## config.mk

```make
export PLATFORM = ihp-sg13g2
export DESIGN_NAME = miller_tx_arbiter
export DESIGN_NICKNAME = d
export VERILOG_FILES = /design/src/rtl/miller_tx_arbiter.sv
export SDC_FILE = /design/constraint.sdc
export NUM_CORES = 1
export LEC_CHECK = 0
export ABC_AREA = 1
export BUFFER_PORTS_ARGS = -buffer_cell sg13g2_buf_2
export CORE_MARGIN = 20
export CORE_UTILIZATION = 61
export DETAILED_ROUTE_END_ITERATION = 16
export PLACE_DENSITY = 0.88
export REMOVE_ABC_BUFFERS = 1
export SLEW_MARGIN = 20
export SYNTH_ARGS = -nofsm -noshare
export SYNTH_HDL_FRONTEND = slang
export SYNTH_SLANG_ARGS = --single-unit
```

## constraint.sdc

```tcl
create_clock -name clk -period 2.23 [get_ports clk]
set_input_delay 0.3345 -clock clk [delete_from_list [all_inputs] [get_ports clk]]
set_output_delay 0.3345 -clock clk [all_outputs]
set_load 0.02 [all_outputs]
```

## src/rtl/miller_tx_arbiter.sv

```systemverilog
// Round-robin packet arbiter feeding the shared Miller bit encoder.
// Grants whole packets, optionally prefixes a sync byte and serializes bytes MSB-first.
module miller_tx_arbiter #(
    parameter int         NUM_REQ    = 4,
    parameter bit         SYNC_EN    = 1'b1,
    parameter logic [7:0] SYNC_WORD  = 8'hA5,
    parameter int         GAP_CYCLES = 16
) (
    input  logic                   clk,
    input  logic                   rst_n,
    input  logic [NUM_REQ-1:0]     req_valid,
    input  logic [8*NUM_REQ-1:0]   req_data,
    input  logic [NUM_REQ-1:0]     req_last,
    output logic [NUM_REQ-1:0]     req_ready,
    output logic [NUM_REQ-1:0]     grant,
    output logic                   bit_out,
    output logic                   bit_out_valid,
    input  logic                   bit_out_tready,
    output logic                   busy,
    output logic                   underrun
);

    // state | meaning
    // IDLE  | no owner, arbitrate among req_valid
    // SYNC  | shifting out the sync byte
    // LOAD  | waiting for the owner's next byte, encoder idle
    // DATA  | shifting out an owner byte
    // GAP   | inter-packet idle time before re-arbitration
    typedef enum logic [2:0] {
        ST_IDLE,
        ST_SYNC,
        ST_LOAD,
        ST_DATA,
        ST_GAP
    } state_t;

    localparam int             IW     = (NUM_REQ > 1) ? $clog2(NUM_REQ) : 1;
    localparam logic [IW:0]    NREQ_W = (IW+1)'(NUM_REQ);

    state_t               r_state;
    logic [NUM_REQ-1:0]   r_grant;
    logic [IW-1:0]        r_gidx;
    logic [IW-1:0]        r_ptr;
    logic [7:0]           r_shreg;
    logic [2:0]           r_cnt;
    logic                 r_last;
    logic [15:0]          r_gap_cnt;
    logic                 r_underrun;

    logic                 w_win_found;
    logic [IW-1:0]        w_win_idx;
    logic [NUM_REQ-1:0]   w_win_onehot;
    logic                 w_sel_valid;
    logic                 w_sel_last;
    logic [7:0]           w_sel_data;
    logic                 w_final;
    logic                 w_ready_en;
    logic [7:0]           w_shift;

    // Scan downward so the nearest requester after r_ptr is the last one written.
    always_comb begin
        logic [IW:0] v_idx;
        w_win_found = 1'b0;
        w_win_idx   = '0;
        v_idx       = '0;
        for (int k = NUM_REQ; k >= 1; k--) begin
            v_idx = {1'b0, r_ptr} + (IW+1)'(k);
            if (v_idx >= NREQ_W) begin
                v_idx = v_idx - NREQ_W;
            end
            if (req_valid[v_idx[IW-1:0]]) begin
                w_win_found = 1'b1;
                w_win_idx   = v_idx[IW-1:0];
            end
        end
    end

    always_comb begin
        w_win_onehot = '0;
        w_sel_valid  = 1'b0;
        w_sel_last   = 1'b0;
        w_sel_data   = '0;
        for (int i = 0; i < NUM_REQ; i++) begin
            w_win_onehot[i] = (w_win_idx == IW'(i));
            if (r_gidx == IW'(i)) begin
                w_sel_valid = req_valid[i];
                w_sel_last  = req_last[i];
                w_sel_data  = req_data[8*i +: 8];
            end
        end
    end

    assign w_final    = bit_out_tready && (r_cnt == 3'd7);
    assign w_shift    = {r_shreg[6:0], 1'b0};
    assign w_ready_en = (r_state == ST_LOAD)
                      || ((r_state == ST_SYNC) && w_final)
                      || ((r_state == ST_DATA) && w_final && !r_last);

    always_ff @(posedge clk or negedge rst_n) begin
        if (!rst_n) begin
            r_state    <= ST_IDLE;
            r_grant    <= '0;
            r_gidx     <= '0;
            r_ptr      <= IW'(NUM_REQ - 1);
            r_shreg    <= '0;
            r_cnt      <= '0;
            r_last     <= 1'b0;
            r_gap_cnt  <= '0;
            r_underrun <= 1'b0;
        end else begin
            r_underrun <= 1'b0;
            unique case (r_state)
                ST_IDLE: begin
                    if (w_win_found) begin
                        r_grant <= w_win_onehot;
                        r_gidx  <= w_win_idx;
                        r_cnt   <= '0;
                        if (SYNC_EN) begin
                            r_shreg <= SYNC_WORD;
                            r_state <= ST_SYNC;
                        end else begin
                            r_state <= ST_LOAD;
                        end
                    end
                end
                ST_SYNC: begin
                    if (bit_out_tready) begin
                        r_cnt   <= r_cnt + 3'd1;
                        r_shreg <= w_shift;
                        if (r_cnt == 3'd7) begin
                            if (w_sel_valid) begin
                                r_shreg <= w_sel_data;
                                r_last  <= w_sel_last;
                                r_state <= ST_DATA;
                            end else begin
                                r_state <= ST_LOAD;
                            end
                        end
                    end
                end
                ST_LOAD: begin
                    if (w_sel_valid) begin
                        r_shreg <= w_sel_data;
                        r_last  <= w_sel_last;
                        r_cnt   <= '0;
                        r_state <= ST_DATA;
                    end
                end
                ST_DATA: begin
                    if (bit_out_tready) begin
                        r_cnt   <= r_cnt + 3'd1;
                        r_shreg <= w_shift;
                        if (r_cnt == 3'd7) begin
                            if (r_last) begin
                                r_grant <= '0;
                                r_ptr   <= r_gidx;
                                if (GAP_CYCLES == 0) begin
                                    r_state <= ST_IDLE;
                                end else begin
                                    r_gap_cnt <= 16'(GAP_CYCLES - 1);
                                    r_state   <= ST_GAP;
                                end
                            end else if (w_sel_valid) begin
                                r_shreg <= w_sel_data;
                                r_last  <= w_sel_last;
                            end else begin
                                r_underrun <= 1'b1;
                                r_state    <= ST_LOAD;
                            end
                        end
                    end
                end
                ST_GAP: begin
                    if (r_gap_cnt == 16'd0) begin
                        r_state <= ST_IDLE;
                    end else begin
                        r_gap_cnt <= r_gap_cnt - 16'd1;
                    end
                end
                default: r_state <= ST_IDLE;
            endcase
        end
    end

    assign req_ready     = r_grant & {NUM_REQ{w_ready_en}};
    assign grant         = r_grant;
    assign bit_out       = r_shreg[7];
    assign bit_out_valid = (r_state == ST_SYNC) || (r_state == ST_DATA);
    assign busy          = (r_state != ST_IDLE);
    assign underrun      = r_underrun;

endmodule
```

# ---- Word-level counts from Yosys, hierarchy flattened
# Index checks and enable logic that the tools add are counted.
dict set report totals {
  regBits 40
  input_bits 43
  word_cells 156
}
dict set report op_classes {
  n_addsub 10
  magnitude_cmp 8
  n_eq_ne 22
  mux 79
  bitwise 1
  reduce_logical 27
}
# operator n
set ops {}
lappend ops {{$mux 8} 12}
lappend ops {{$mux 16} 4}
lappend ops {{$mux 3} 12}
lappend ops {{$pmux 16 s2} 1}
lappend ops {{$pmux 8 s4} 1}
lappend ops {{$mux 1} 29}
lappend ops {{$reduce_and 5->1} 4}
lappend ops {{$ne 2x2->1 const B} 9}
lappend ops {{$logic_not 16->1} 1}
lappend ops {{$mux 2} 8}
lappend ops {{$mux 4} 4}
lappend ops {{$sub 16x1->16 const B} 1}
lappend ops {{$pmux 3 s5} 1}
lappend ops {{$ge 3x3->1 const B} 4}
lappend ops {{$lt 2x3->1 const B} 4}
lappend ops {{$pmux 3 s3} 1}
lappend ops {{$reduce_bool 3->1} 3}
lappend ops {{$bmux 1 s2} 4}
lappend ops {{$eq 2x2->1 const B} 4}
lappend ops {{$pmux 4 s2} 1}
lappend ops {{$reduce_and 4->1} 2}
lappend ops {{$reduce_and 8->1} 1}
lappend ops {{$sub 2x1->2 const B} 4}
lappend ops {{$add 2x2->3 const B} 2}
lappend ops {{20 further kinds} 30}

# ---- Longest topological paths before layout
# Gate-level depths: netlist of the first run.
dict set report logic_depth {
  ltp_word 12
  mapped_depth 14
}

# ---- Worst setup path before layout of the first run
# OpenSTA, ideal clock, no wires.
dict set report synth_path {
  kind {flip-flop to output port}
  from {register r_state[0]}
  to {output req_ready[0]}
  t_arrival_ns 1.109
  required_ns 1.896
  slack_ns 0.786
  stages_incl_launch_ff 10
  n_path_buf 1
  path_cell_list {dfrbpq_1 -> inv_1 -> nor2_2 -> nand2_2 -> nor2_1 -> inv_1 -> nand3_1 -> buf_1 -> o21ai_1 -> nor2b_1}
}
dict set report synth_between {
  elab_chain_len 5
}
# element line
set synth_rtl {}
lappend synth_rtl {{start: declaration} 40} ;# state_t r_state;
lappend synth_rtl {{start signal: assignment} 101} ;# r_state <= ST_IDLE;
lappend synth_rtl {{start signal: assignment} 120} ;# r_state <= ST_SYNC;
lappend synth_rtl {{start signal: assignment} 122} ;# r_state <= ST_LOAD;
lappend synth_rtl {{$eq 3x1->1 or $eq 3x2->1 (tied branches)} {96, 97}}
lappend synth_rtl {{$logic_and 1x1->1, on equally long branches} {96, 97}}
lappend synth_rtl {{$logic_or 1x1->1 or $logic_and 1x1->1 (tied branches)} {96, 97}}
lappend synth_rtl {{$logic_or 1x1->1 (*)} 97} ;# || ((r_state == ST_DATA) && w_final && !r_last);
lappend synth_rtl {{$and 4x4->4 (*)} 185} ;# assign req_ready = r_grant & {NUM_REQ{w_ready_en}};
lappend synth_rtl {{end: declaration} 14} ;# output logic [NUM_REQ-1:0] req_ready,
# Every way passes the cells marked *; elsewhere a longest branch is shown, timed or not.

# ---- Worst setup path after layout of the first run
dict set report layout_path {
  from {register r_state[0]}
  to {output req_ready[3]}
}
# The elaborated chain is that of the path after synthesis.

==> load_flow_metrics.sql, run 1 <==
INSERT INTO impl_metrics (metric_group, metric, value, unit) VALUES
('power_and_ir_drop', 'seq_power_share', '72.5', '%'),
('die', 'die_height', '128', 'um'),
('synthesis', 'synth_cell_type_count', '27', ''),
('die', 'initial_core_util', '64.7', '%'),
('critical_path', 'critPathSlowestCell', 'dfrbpq_1', ''),
('final_layout', 'multi_input_combinational_cell_area', '2430', 'um2'),
('clock_tree', 'holdBufCountCts', '0', ''),
('timing', 'fanout_violations', '0', ''),
('final_layout', 'layout.nets', '493', ''),
('place', 'routabilityCongestion', '0.530', ''),
('route', 'metal4_wirelength', '433', 'um'),
('final_layout', 'final_layout_size_suffix_gt1_share', '18.5', '%'),
('synthesis', 'synthesis.area', '4700', 'um2'),
('route', 'drt_first_iter_violations', '85', ''),
('critical_path', 'crit_path_start_kind', 'flip-flop', ''),
('synthesis', 'post_synth_most_frequent_cells', '116 x nand2_1, 41 x nand3_1, 40 x dfrbpq_1', ''),
('critical_path', 'critPathArrivalTime', '1370', 'ps'),
('die', 'die_width', '128', 'um'),
('outcome', 'result_of_the_run', 'complete, no violations', ''),
('clock_tree', 'cts.htree.levels', '3', ''),
('timing', 'highest_attainable_clock_frequency', '0.588', 'GHz'),
('timing', 'unrepaired_setup_endpoints_after_global_routing', 'no', ''),
('final_layout', 'final_cell_count_no_fill', '448', ''),
('clock_tree', 'clock_tree_from_tritoncts', 'done', ''),
('clock_tree', 'postCtsSetupRepairBufs', '0', ''),
('timing', 'hold_viol_final', '0', ''),
('die', 'taps', '0', ''),
('route', 'dr_wl_metal3', '3.71', 'mm'),
('critical_path', 'most_frequent_cell_on_the_critical_path', 'inv_1', ''),
('global_routing', 'first_global_vias', '2533', ''),
('power_and_ir_drop', 'switching_share', '13.9', '%'),
('synthesis', 'post-synth-top-count-cell', 'nand2_1', ''),
('power_and_ir_drop', 'switching_power', '0.000179', 'W'),
('power_and_ir_drop', 'power_dens_cells', '240', 'nW/um2'),
('power_and_ir_drop', 'p_comb_share', '4.4', '%'),
('synthesis', 'seq_area_frac_synth', '41.7', '%'),
('final_layout', 'antennaDiodeCount', '0', ''),
('global_routing', 'gr-usage-all-layers', '8.15', '%'),
('global_routing', 'grt_start_max_net_pins', '9', ''),
('place', 'hpwlAfterDp', '7.49', 'mm'),
('clock_tree', 'ctsResizeCount', '0', ''),
('route', 'avgRoutedWirePerCell', '20.7', 'um'),
('die', 'pin_count', '55', ''),
('critical_path', 'critical-path-max-stage-delay', '240', 'ps'),
('critical_path', 'worst_setup_ep_type', 'output port', ''),
('die', 'placement_rows', '22', ''),
('timing', 'post-route-period-util', '76.3', '%'),
('power_and_ir_drop', 'power.static_leakage', '144', 'nW'),
('critical_path', 'critPathKind', 'reg2out', ''),
('clock_tree', 'clockBufferDepth', '2', ''),
('power_and_ir_drop', 'clockPowerShare', '23.2', '%'),
('final_layout', 'area.sequential', '1960', 'um2'),
('global_routing', 'grt-ovfl-total', '0', ''),
('route', 'drt-total-wl', '9.28', 'mm'),
('route', 'vias_per_cell', '5.97', ''),
('power_and_ir_drop', 'internal_power', '0.00111', 'W'),
('critical_path', 'timing.critical_path.cells', 'inv_1 > nor2_2 > nand2_2 > nor2_1 > inv_1 > nand3_1 > o21ai_1 > nor2b_1 > buf_2', ''),
('power_and_ir_drop', 'vdd.ir_drop.worst', '5480', 'uV'),
('synthesis', 'synth_cells', '372', ''),
('synthesis', 'postSynth.topFlopCell', 'dfrbpq_1', ''),
('route', 'drt-metal2-wl', '5.14', 'mm'),
('die', 'fp.dieArea', '16300', 'um2'),
('global_routing', 'grt_pass1_wl', '15.1', 'mm'),
('route', 'remaining_routing_drc_violations', '0', ''),
('die', 'core_area', '7260', 'um2'),
('flow_run', 'maxCapViolations', '0', ''),
('place', 'numPlacedInstances', '439', ''),
('synthesis', 'warning_count_from_the_yosys_run', '1', ''),
('worst_hold_path', 'worst_hold_path_type', 'reg2reg', ''),
('synthesis', 'post-synth-top-area-cell', 'dfrbpq_1', ''),
('timing', 'min_clock_period_post_route', '1700', 'ps');
-- critical path: cells and delay by family, from the launching register on --
| family | cells | cell delay, ps |
|---|---|---|
| flops | 1 | 240 |
| compound gates | 1 | 140 |
| simple gates | 5 | 500 |
| buf+inv | 3 | 260 |
-- final timing paths --
kind / from / end / slack [ps] / cells after the start
max in group asynchronous: rst_n / r_shreg[1] / 1310 / 4
max: r_state[0] / req_ready[3] / 530 / 9
max reg2reg: r_gap_cnt[0] / r_gap_cnt[2] / 650 / 10
min: r_gap_cnt[6] / r_gap_cnt[6] / 310 / 2
min in group asynchronous: rst_n / r_gap_cnt[4] / 350 / 1
min reg2reg: r_gap_cnt[6] / r_gap_cnt[6] / 310 / 2
-- area by class of cell --
cell class / count / area share, %
Sequential cell: 40 / 36.4
Inverter: 38 / 3.98
Timing Repair Buffer: 75 / 12.0
Multi-Input combinational cell: 286 / 45.2
Clock buffer: 9 / 2.43
-- power by group through the flow --
stage                     clock network [W]  registers, W   logic, W
final                              0.000299      0.000935  0.0000563
after global routing               0.000333      0.000933  0.0000622
after CTS                          0.000306      0.000934  0.0000560
after detailed placement                  0      0.000945  0.0000559
after global placement                    0      0.000945  0.0000546
after floorplan                           0      0.000946  0.0000163
-- through the flow --
step / worst slack [ps] / power [W] / util, %
after floorplan: 732 / 0.000962 / -
after global placement: 751 / 0.00100 / 72.3
after detailed placement: 684 / 0.00100 / 72.3
after CTS: 539 / 0.00130 / 74.1
after global routing: 393 / 0.00133 / 74.1
final: 530 / 0.00129 / 74.1
-- flip-flops by register name, indices dropped and copies added (netlist names) --
| name | flops |
|---|---|
| r_gap_cnt | 16 |
| r_shreg | 8 |
| grant | 4 |
| r_cnt | 3 |
| r_state | 3 |
| r_gidx | 2 |
| r_ptr | 2 |
| r_last | 1 |
| underrun | 1 |
-- per-layer routing --
| layer | GRT usage (%) | vias up | part of all wire, % |
|---|---|---|---|
| Metal2 | 22.0 | 1194 | 55 |
| Metal5 | 0 | - | 0 |
| Metal1 | - | 1399 | - |
| Metal4 | 0.321 | 0 | 4.7 |
| Metal3 | 11.7 | 81 | 40 |
-- placed cells by master, fill, tap and decap left out, types with 2 or more instances in the layout --
cell / count
nor2b_1: 7
nand2b_1: 4
nor2b_2: 2
nor2_2: 7
a22oi_1: 17
nand4_1: 4
nor2_1: 31
buf_2: 56
dfrbpq_1: 40
a21oi_1: 25
nand3_1: 41
buf_4: 9
nor3_1: 4
and2_1: 2
nand2_1: 116
inv_1: 36
nand2_2: 5
buf_1: 19
o21ai_1: 16
-- logic make-up after synthesis --
kind of cell | count (synthesis) | share of synthesized area (%)
flip-flops | 40 | 41.7
AO/OA/AOI/OAI | 59 | 12.1
XOR/XNOR | 2 | 0.618
AND/OR/NAND/NOR | 225 | 38.9
buffers and inverters | 46 | 6.64
Power figures use the tool's default switching activity.
==> inputs of run 2 (changes only) <==
- ABC_AREA: 1 -> 0
- CORE_UTILIZATION: 61 -> 50
- PLACE_DENSITY: 0.88 -> 0.77
- clock period: 2.23 -> 1.5 ns (I/O delays scaled with it)
==> run 2 against run 1 <==
  * Hold slack lost 73 ps
  * Global-route usage shrank 1.2 points
  * Critical path depth shrank 3
  * First-iteration DRC count grew 40%
  * Clock skew shrank 1.3 ps
  * Routed wire length shrank 2.8%
  * Synthesized area shrank 6.8%
  * Setup slack lost 440 ps
  * Register-to-register slack lost 470 ps
  * Total power grew to 2.9 times the previous value
  * Final area shrank 4.5%
==> load_flow_metrics.sql, run 2 <==
INSERT INTO impl_metrics (metric_group, metric, value, unit) VALUES
('critical_path', 'crit_path_start_kind', 'flip-flop', ''),
('clock_tree', 'cts.reportedPaths.clkPinSlew', '40', 'ps'),
('route', 'remaining_routing_drc_violations', '0', ''),
('global_routing', 'gr-usage-all-layers', '6.93', '%'),
('place', 'port_buffers', '54', ''),
('flow_run', 'maxCapViolations', '0', ''),
('critical_path', 'cp.required', '1270', 'ps'),
('critical_path', 'critPathKind', 'reg2out', ''),
('timing', 'finalSetupViolations', '0', ''),
('synthesis', 'synth_cell_type_count', '33', ''),
('clock_tree', 'clock_tree_from_tritoncts', 'done', ''),
('power_and_ir_drop', 'p_comb_share', '33.9', '%'),
('route', 'vias_per_cell', '6.42', ''),
('timing', 'min_clock_period_post_route', '1410', 'ps'),
('route', 'metal4_wirelength', '159', 'um'),
('final_layout', 'layout_commonest_cell', 'buf_2', ''),
('synthesis', 'post_synth_most_frequent_cells', '40 x dfrbpq_1, 21 x o21ai_1, 20 x nor2_1', ''),
('global_routing', 'grt_start_max_net_pins', '9', ''),
('power_and_ir_drop', 'post-layout-total-power', '0.00380', 'W'),
('clock_tree', 'root_buffer', 'buf_4', ''),
('synthesis', 'seq_area_frac_synth', '44.7', '%'),
('timing', 'drv_slew', '0', ''),
('timing', 'highest_attainable_clock_frequency', '0.710', 'GHz'),
('synthesis', 'post-synth-top-area-cell', 'dfrbpq_1', ''),
('synthesis', 'synth_top_cells_by_area', 'dfrbpq_1 45%, mux4_1 8.7%, mux2_1 4.6%', ''),
('place', 'numPlacedInstances', '323', ''),
('route', 'ant_nets', '0', ''),
('synthesis', 'ys_seq_elements', '40', ''),
('synthesis', 'fraction_of_post_synthesis_cell_area_in_the_top_cell_type_by_area', '44.7', '%'),
('final_layout', 'flow.area_growth_from_synthesis', '17.3', '%'),
('synthesis', 'post_synth.cell_area_avg', '17.3', 'um2'),
('critical_path', 'worst_r2r_endpoint', 'r_shreg[4]', ''),
('timing', 'fanout_violations', '0', ''),
('critical_path', 'worstReg2RegStart', 'r_state[0]', ''),
('clock_tree', 'tritoncts.num_buffers', '9', ''),
('critical_path', 'critPathArrivalTime', '1180', 'ps'),
('power_and_ir_drop', 'power_dens_cells', '738', 'nW/um2'),
('place', 'routabilityCongestion', '0.525', ''),
('global_routing', 'grt_pass1_wl', '13.6', 'mm'),
('final_layout', 'antennaDiodeCount', '0', ''),
('timing', 'finalWorstSetupSlack', '91.7', 'ps'),
('die', 'placement_rows', '24', ''),
('final_layout', 'largest_reg_by_ff_count', 'r_gap_cnt', ''),
('clock_tree', 'clockBufferDepth', '2', ''),
('route', 'highest_layer', 'Metal4', ''),
('timing', 'final.setup_skew', '5.12', 'ps'),
('final_layout', 'multi_input_combinational_cell_area', '2230', 'um2'),
('synthesis', 'synth_cells', '254', ''),
('synthesis', 'warning_count_from_the_yosys_run', '1', ''),
('worst_hold_path', 'worst_hold_path_type', 'in2async', ''),
('route', 'drt_first_iter_violations', '119', ''),
('die', 'initial_core_util', '51.9', '%'),
('critical_path', 'crit_path_max_fo', '5', ''),
('die', 'die_height', '134', 'um'),
('critical_path', 'rr_worst_depth', '7', ''),
('critical_path', 'ff2ff_setup_slack', '180', 'ps'),
('power_and_ir_drop', 'seq_power_share', '54.2', '%'),
('timing', 'fin_tns_setup', '0', 'ps'),
('final_layout', 'layout.filler_cells', '445', ''),
('power_and_ir_drop', 'clockPowerShare', '11.8', '%'),
('route', 'avgRoutedWirePerCell', '26.8', 'um'),
('die', 'taps', '0', ''),
('global_routing', 'grt-ovfl-total', '0', ''),
('clock_tree', 'cts.htree.levels', '3', ''),
('critical_path', 'worst_setup_path_endpoint', 'req_ready[3]', ''),
('route', 'dr_wl_metal3', '3.90', 'mm'),
('final_layout', 'final_layout_size_suffix_gt1_share', '26.5', '%'),
('timing', 'timing_worst_slew_pin_value', '320', 'ps'),
('power_and_ir_drop', 'switching_share', '28.3', '%'),
('clock_tree', 'holdBufCountCts', '0', ''),
('synthesis', 'postSynth.topFlopCell', 'dfrbpq_1', ''),
('final_layout', 'area.sequential', '1970', 'um2'),
('route', 'drt-total-wl', '9.02', 'mm'),
('global_routing', 'grt_antenna_before_repair', '0', ''),
('outcome', 'result_of_the_run', 'complete, no violations', ''),
('timing', 'unrepaired_setup_endpoints_after_global_routing', 'no', ''),
('timing', 'post-route-period-util', '93.9', '%'),
('power_and_ir_drop', 'switching_power', '0.00107', 'W'),
('die', 'pin_count', '55', ''),
('route', 'drt-metal2-wl', '4.96', 'mm'),
('clock_tree', 'clk-insertion-delay-late', '230', 'ps'),
('final_layout', 'layout.nets', '381', ''),
('synthesis', 'post-synth-top-count-cell', 'dfrbpq_1', ''),
('timing', 'whs', '233', 'ps'),
('final_layout', 'mostFrequentLayoutCells', '56 x buf_2, 37 x dfrbpq_1, 25 x buf_1', ''),
('die', 'core_area', '8450', 'um2'),
('synthesis', 'synthesis.area', '4380', 'um2'),
('timing', 'headroom_to_the_max_slew_limit', '87.2', '%'),
('route', 'route.vias.total', '2156', ''),
('place', 'hpwlAfterDp', '7.05', 'mm'),
('place', 'detailedPlace.worstSlack', '145', 'ps'),
('clock_tree', 'cts_sinks', '40', ''),
('critical_path', 'cp-startpoint', 'r_cnt[2]', ''),
('critical_path', 'worst_setup_ep_type', 'output port', ''),
('final_layout', 'largest_reg_flops', '16', ''),
('power_and_ir_drop', 'power.static_leakage', '234', 'nW'),
('final_layout', 'final_cell_count_no_fill', '336', ''),
('timing', 'hold_viol_final', '0', ''),
('power_and_ir_drop', 'vdd.ir_drop.worst', '4370', 'uV'),
('die', 'fp.dieArea', '17900', 'um2'),
('die', 'die_width', '134', 'um'),
('route', 'detailedRoute.firstPassIterationCount', '4', ''),
('power_and_ir_drop', 'internal_power', '0.00272', 'W'),
('global_routing', 'first_global_vias', '2165', '');
[run 2: cell count changes after synthesis, sizes merged, moves of 10 or more]
cell	delta
nand3	-33
nor2	-15
nor3	+10
mux2	+12
inv	-19
nand2	-106
mux4	+10
[run 2: how the worst min path moves through the flow]
stage	cells past startpoint	from	to	slack [ps]
after detailed placement	2	r_gap_cnt[15]	r_gap_cnt[15]	280
after global placement	2	r_gap_cnt[15]	r_gap_cnt[15]	270
after floorplan	2	r_gap_cnt[15]	r_gap_cnt[15]	260
final	1	rst_n	r_gap_cnt[2]	230
after global routing	1	rst_n	r_gap_cnt[4]	220
after CTS	1	rst_n	r_gap_cnt[4]	230
[run 2: area by class of cell]
cell class,count,area share [%]
clock buffer,9,2.54
inverter,19,2.08
multi-input combinational,186,43.5
sequential,40,38.2
timing repair buffer,82,13.7
[run 2: per-layer routing]
layer / vias up / GRT usage [%]
Metal3: 40 / 11.0
Metal5: - / 0
Metal4: 0 / 0
Metal1: 1133 / -
Metal2: 983 / 17.5
[run 2: through the flow]
stage	area (um2)	utilization, %
floorplan	4280	-
global placement	4960	58.7
detailed placement	4960	58.7
CTS	5100	60.3
global route	5140	60.8
finish	5140	60.8
[run 2: cells by family after synthesis]
kind of cell,after synthesis,synth area share [%]
simple gates,99,21.6
buf+inv,28,4.68
mux,22,13.7
flops,40,44.7
compound gates,65,15.3
[run 2: critical path: stages, from the launching register on]
cell and delay [ps]:
dfrbpq_2 210, and3_1 160, and2_2 140, a21oi_2 60
nor3_2 160, and2_1 130, buf_2 100
[run 2: power groups by stage]
stage	sequential [W]	combinational (W)	clock, W
after floorplan	0.00211	0.000818	0
after global placement	0.00206	0.00120	0
after detailed placement	0.00207	0.00123	0
after CTS	0.00205	0.00125	0.000463
after global routing	0.00208	0.00141	0.000498
final	0.00206	0.00129	0.000450
[run 2: timing repair]
action,4_1_cts,5_1_grt
setup buffers,0,4
cloned,0,0
endpoints found under the hold margin,0,0
gates resized for setup,1,6
setup endpoints to repair,4,4
pin swaps,0,3
==> inputs of run 3 (changes only) <==
- CELL_PAD_IN_SITES_DETAIL_PLACEMENT: not set -> 0
- CELL_PAD_IN_SITES_GLOBAL_PLACEMENT: not set -> 1
- CORE_UTILIZATION: 50 -> 40
- CTS_BUF_LIST: not set -> sg13g2_buf_16
- PLACE_DENSITY: 0.77 -> not set
- PLACE_DENSITY_LB_ADDON: not set -> 0.1
- REMOVE_ABC_BUFFERS: 1 -> not set
==> run 3 against run 2 <==
  * Routed wire length fell by 2.4%
  * Via count fell by 4.0%
  * Sequential cell count did not move
  * Utilization fell by 7.8 points
  * Maximum frequency rose by 1.6%
  * Clock power rose to 2.7 times the previous value
  * Final area rose by 5.7%
  * Die area rose by 17%
  * Hold slack improved by 44 ps
  * Clock skew fell by 3.5 ps
  * Critical endpoint is now req_ready[0]
==> load_flow_metrics.sql, run 3 (synthesis gave the netlist of run 2 again) <==
INSERT INTO impl_metrics (metric_group, metric, value, unit) VALUES
('outcome', 'result_of_the_run', 'complete, no violations', ''),
('timing', 'finalSetupViolations', '0', ''),
('route', 'drt_first_iter_violations', '91', ''),
('timing', 'min_clock_period_post_route', '1390', 'ps'),
('place', 'port_buffers', '54', ''),
('final_layout', 'largest_reg_flops', '16', ''),
('worst_hold_path', 'timing.hold.worst.start', 'r_gap_cnt[15]', ''),
('power_and_ir_drop', 'power.static_leakage', '329', 'nW'),
('clock_tree', 'cts.htree.levels', '3', ''),
('route', 'avgRoutedWirePerCell', '26.1', 'um'),
('global_routing', 'grt_start_max_net_pins', '9', ''),
('die', 'placement_rows', '26', ''),
('final_layout', 'antennaDiodeCount', '0', ''),
('power_and_ir_drop', 'vdd.ir_drop.worst', '11700', 'uV'),
('critical_path', 'rr_worst_depth', '6', ''),
('final_layout', 'area.sequential', '1960', 'um2'),
('timing', 'drv_slew', '0', ''),
('critical_path', 'worst_setup_ep_type', 'output port', ''),
('route', 'route.vias.total', '2070', ''),
('critical_path', 'worst_r2r_endpoint', 'r_shreg[1]', ''),
('global_routing', 'first_global_vias', '2260', ''),
('place', 'hpwlAfterDp', '7.19', 'mm'),
('route', 'remaining_routing_drc_violations', '0', ''),
('die', 'fp.dieArea', '20900', 'um2'),
('timing', 'headroom_to_the_max_slew_limit', '89.1', '%'),
('route', 'metal4_wirelength', '95', 'um'),
('clock_tree', 'root_buffer', 'buf_16', ''),
('clock_tree', 'holdBufCountCts', '0', ''),
('place', 'routabilityCongestion', '0.542', ''),
('critical_path', 'cp-startpoint', 'r_cnt[2]', ''),
('timing', 'highest_attainable_clock_frequency', '0.722', 'GHz'),
('route', 'drt-total-wl', '8.80', 'mm'),
('clock_tree', 'clockBufferDepth', '2', ''),
('clock_tree', 'cts_sinks', '40', ''),
('clock_tree', 'postCtsSetupRepairBufs', '0', ''),
('place', 'numPlacedInstances', '328', ''),
('critical_path', 'critPathArrivalTime', '1160', 'ps'),
('timing', 'hold_viol_final', '0', ''),
('timing', 'fin_tns_setup', '0', 'ps'),
('final_layout', 'layout.nets', '382', ''),
('die', 'initial_core_util', '42.8', '%'),
('final_layout', 'final_cell_count_no_fill', '337', ''),
('final_layout', 'multi_input_combinational_cell_area', '2230', 'um2'),
('flow_run', 'maxCapViolations', '0', ''),
('critical_path', 'crit_path_max_fo', '5', ''),
('power_and_ir_drop', 'power_dens_cells', '833', 'nW/um2'),
('final_layout', 'layout_commonest_cell', 'buf_2', ''),
('timing', 'timing_worst_slew_pin_value', '273', 'ps'),
('critical_path', 'cp.required', '1270', 'ps'),
('clock_tree', 'tritoncts.num_buffers', '9', ''),
('route', 'detailedRoute.firstPassIterationCount', '4', ''),
('critical_path', 'worst_setup_path_endpoint', 'req_ready[0]', ''),
('final_layout', 'largest_reg_by_ff_count', 'r_gap_cnt', ''),
('route', 'ant_nets', '0', ''),
('die', 'core_area', '10200', 'um2'),
('timing', 'fanout_violations', '0', ''),
('route', 'drt-metal2-wl', '4.34', 'mm'),
('global_routing', 'gr-usage-all-layers', '5.79', '%'),
('route', 'dr_wl_metal3', '4.37', 'mm'),
('worst_hold_path', 'worst_hold_path_type', 'reg2reg', ''),
('critical_path', 'worstReg2RegStart', 'r_gidx[0]', ''),
('clock_tree', 'clock_tree_from_tritoncts', 'done', ''),
('timing', 'final.setup_skew', '1.61', 'ps'),
('clock_tree', 'clk-insertion-delay-late', '160', 'ps'),
('critical_path', 'critPathKind', 'reg2out', ''),
('critical_path', 'ff2ff_setup_slack', '220', 'ps'),
('final_layout', 'mostFrequentLayoutCells', '57 x buf_2, 38 x dfrbpq_1, 24 x buf_1', ''),
('final_layout', 'flow.area_growth_from_synthesis', '24.0', '%'),
('critical_path', 'crit_path_start_kind', 'flip-flop', ''),
('final_layout', 'final_layout_size_suffix_gt1_share', '26.4', '%'),
('route', 'vias_per_cell', '6.14', ''),
('die', 'pin_count', '55', ''),
('synthesis', 'synth.net_count', '297', ''),
('die', 'die_width', '145', 'um'),
('global_routing', 'grt_pass1_wl', '13.8', 'mm'),
('timing', 'whs', '277', 'ps'),
('die', 'die_height', '145', 'um'),
('clock_tree', 'cts.reportedPaths.clkPinSlew', '20', 'ps'),
('timing', 'post-route-period-util', '92.4', '%'),
('global_routing', 'grt-ovfl-total', '0', ''),
('global_routing', 'grt_antenna_before_repair', '0', ''),
('die', 'taps', '0', ''),
('final_layout', 'layout.filler_cells', '612', '');
## run 3: changes by cell type in the layout (fill, tap and decap cells not counted), sizes merged
cell,delta
buf,+1
## run 3: worst min-delay path by stage
| stage | to | slack (ps) | cells past startpoint |
|---|---|---|---|
| 2_1_floorplan | r_gap_cnt[15] | 260 | 2 |
| 3_3_place_gp | r_shreg[3] | 280 | 2 |
| 3_5_place_dp | r_gap_cnt[15] | 280 | 2 |
| 4_1_cts | r_gap_cnt[15] | 280 | 2 |
| 5_1_grt | r_gap_cnt[15] | 290 | 2 |
| 6_report | r_gap_cnt[15] | 280 | 2 |
## run 3: critical path, stage by stage (launching register included)
cell and delay, ps:
dfrbpq_1 220, and3_2 190, and2_2 130, a21oi_1 80
nor3_2 160, and2_1 120, buf_2 100
## run 3: per-stage QoR
| stage | util (%) | power, W | setup slack, ps | area [um2] |
|---|---|---|---|---|
| after CTS | 53.0 | 0.00453 | 61.9 | 5430 |
| after global routing | 53.1 | 0.00473 | -0.701 | 5430 |
| after floorplan | - | 0.00299 | 360 | 4380 |
| final | 53.1 | 0.00452 | 114 | 5430 |
| after detailed placement | 49.0 | 0.00331 | 142 | 5010 |
| after global placement | 49.0 | 0.00331 | 162 | 5010 |
## run 3: final cells by class
| cell class | instances | area share (%) |
|---|---|---|
| inverter | 19 | 1.94 |
| timing repair buffer | 83 | 13.4 |
| sequential | 40 | 36.1 |
| multi-input combinational | 186 | 41.0 |
| clock buffer | 9 | 7.51 |
## run 3: timing repair
action / CTS / global route
pin swaps: 0 / 1
setup endpoints to repair: 4 / 4
gates resized for setup: 1 / 4
## run 3: metal layers
metal   track usage (%)  share of wire (%)  up-vias
Metal1                -                  -     1133
Metal3             10.6                 50       11
Metal4                0                1.1        0
Metal2             12.8                 49      926
Metal5                0                  0        -
## run 3: power breakdown
part,switching (W),internal (W),total [W]
clock network,0.000331,0.000870,0.00120
logic,0.000625,0.000623,0.00125
registers,0.000196,0.00188,0.00208
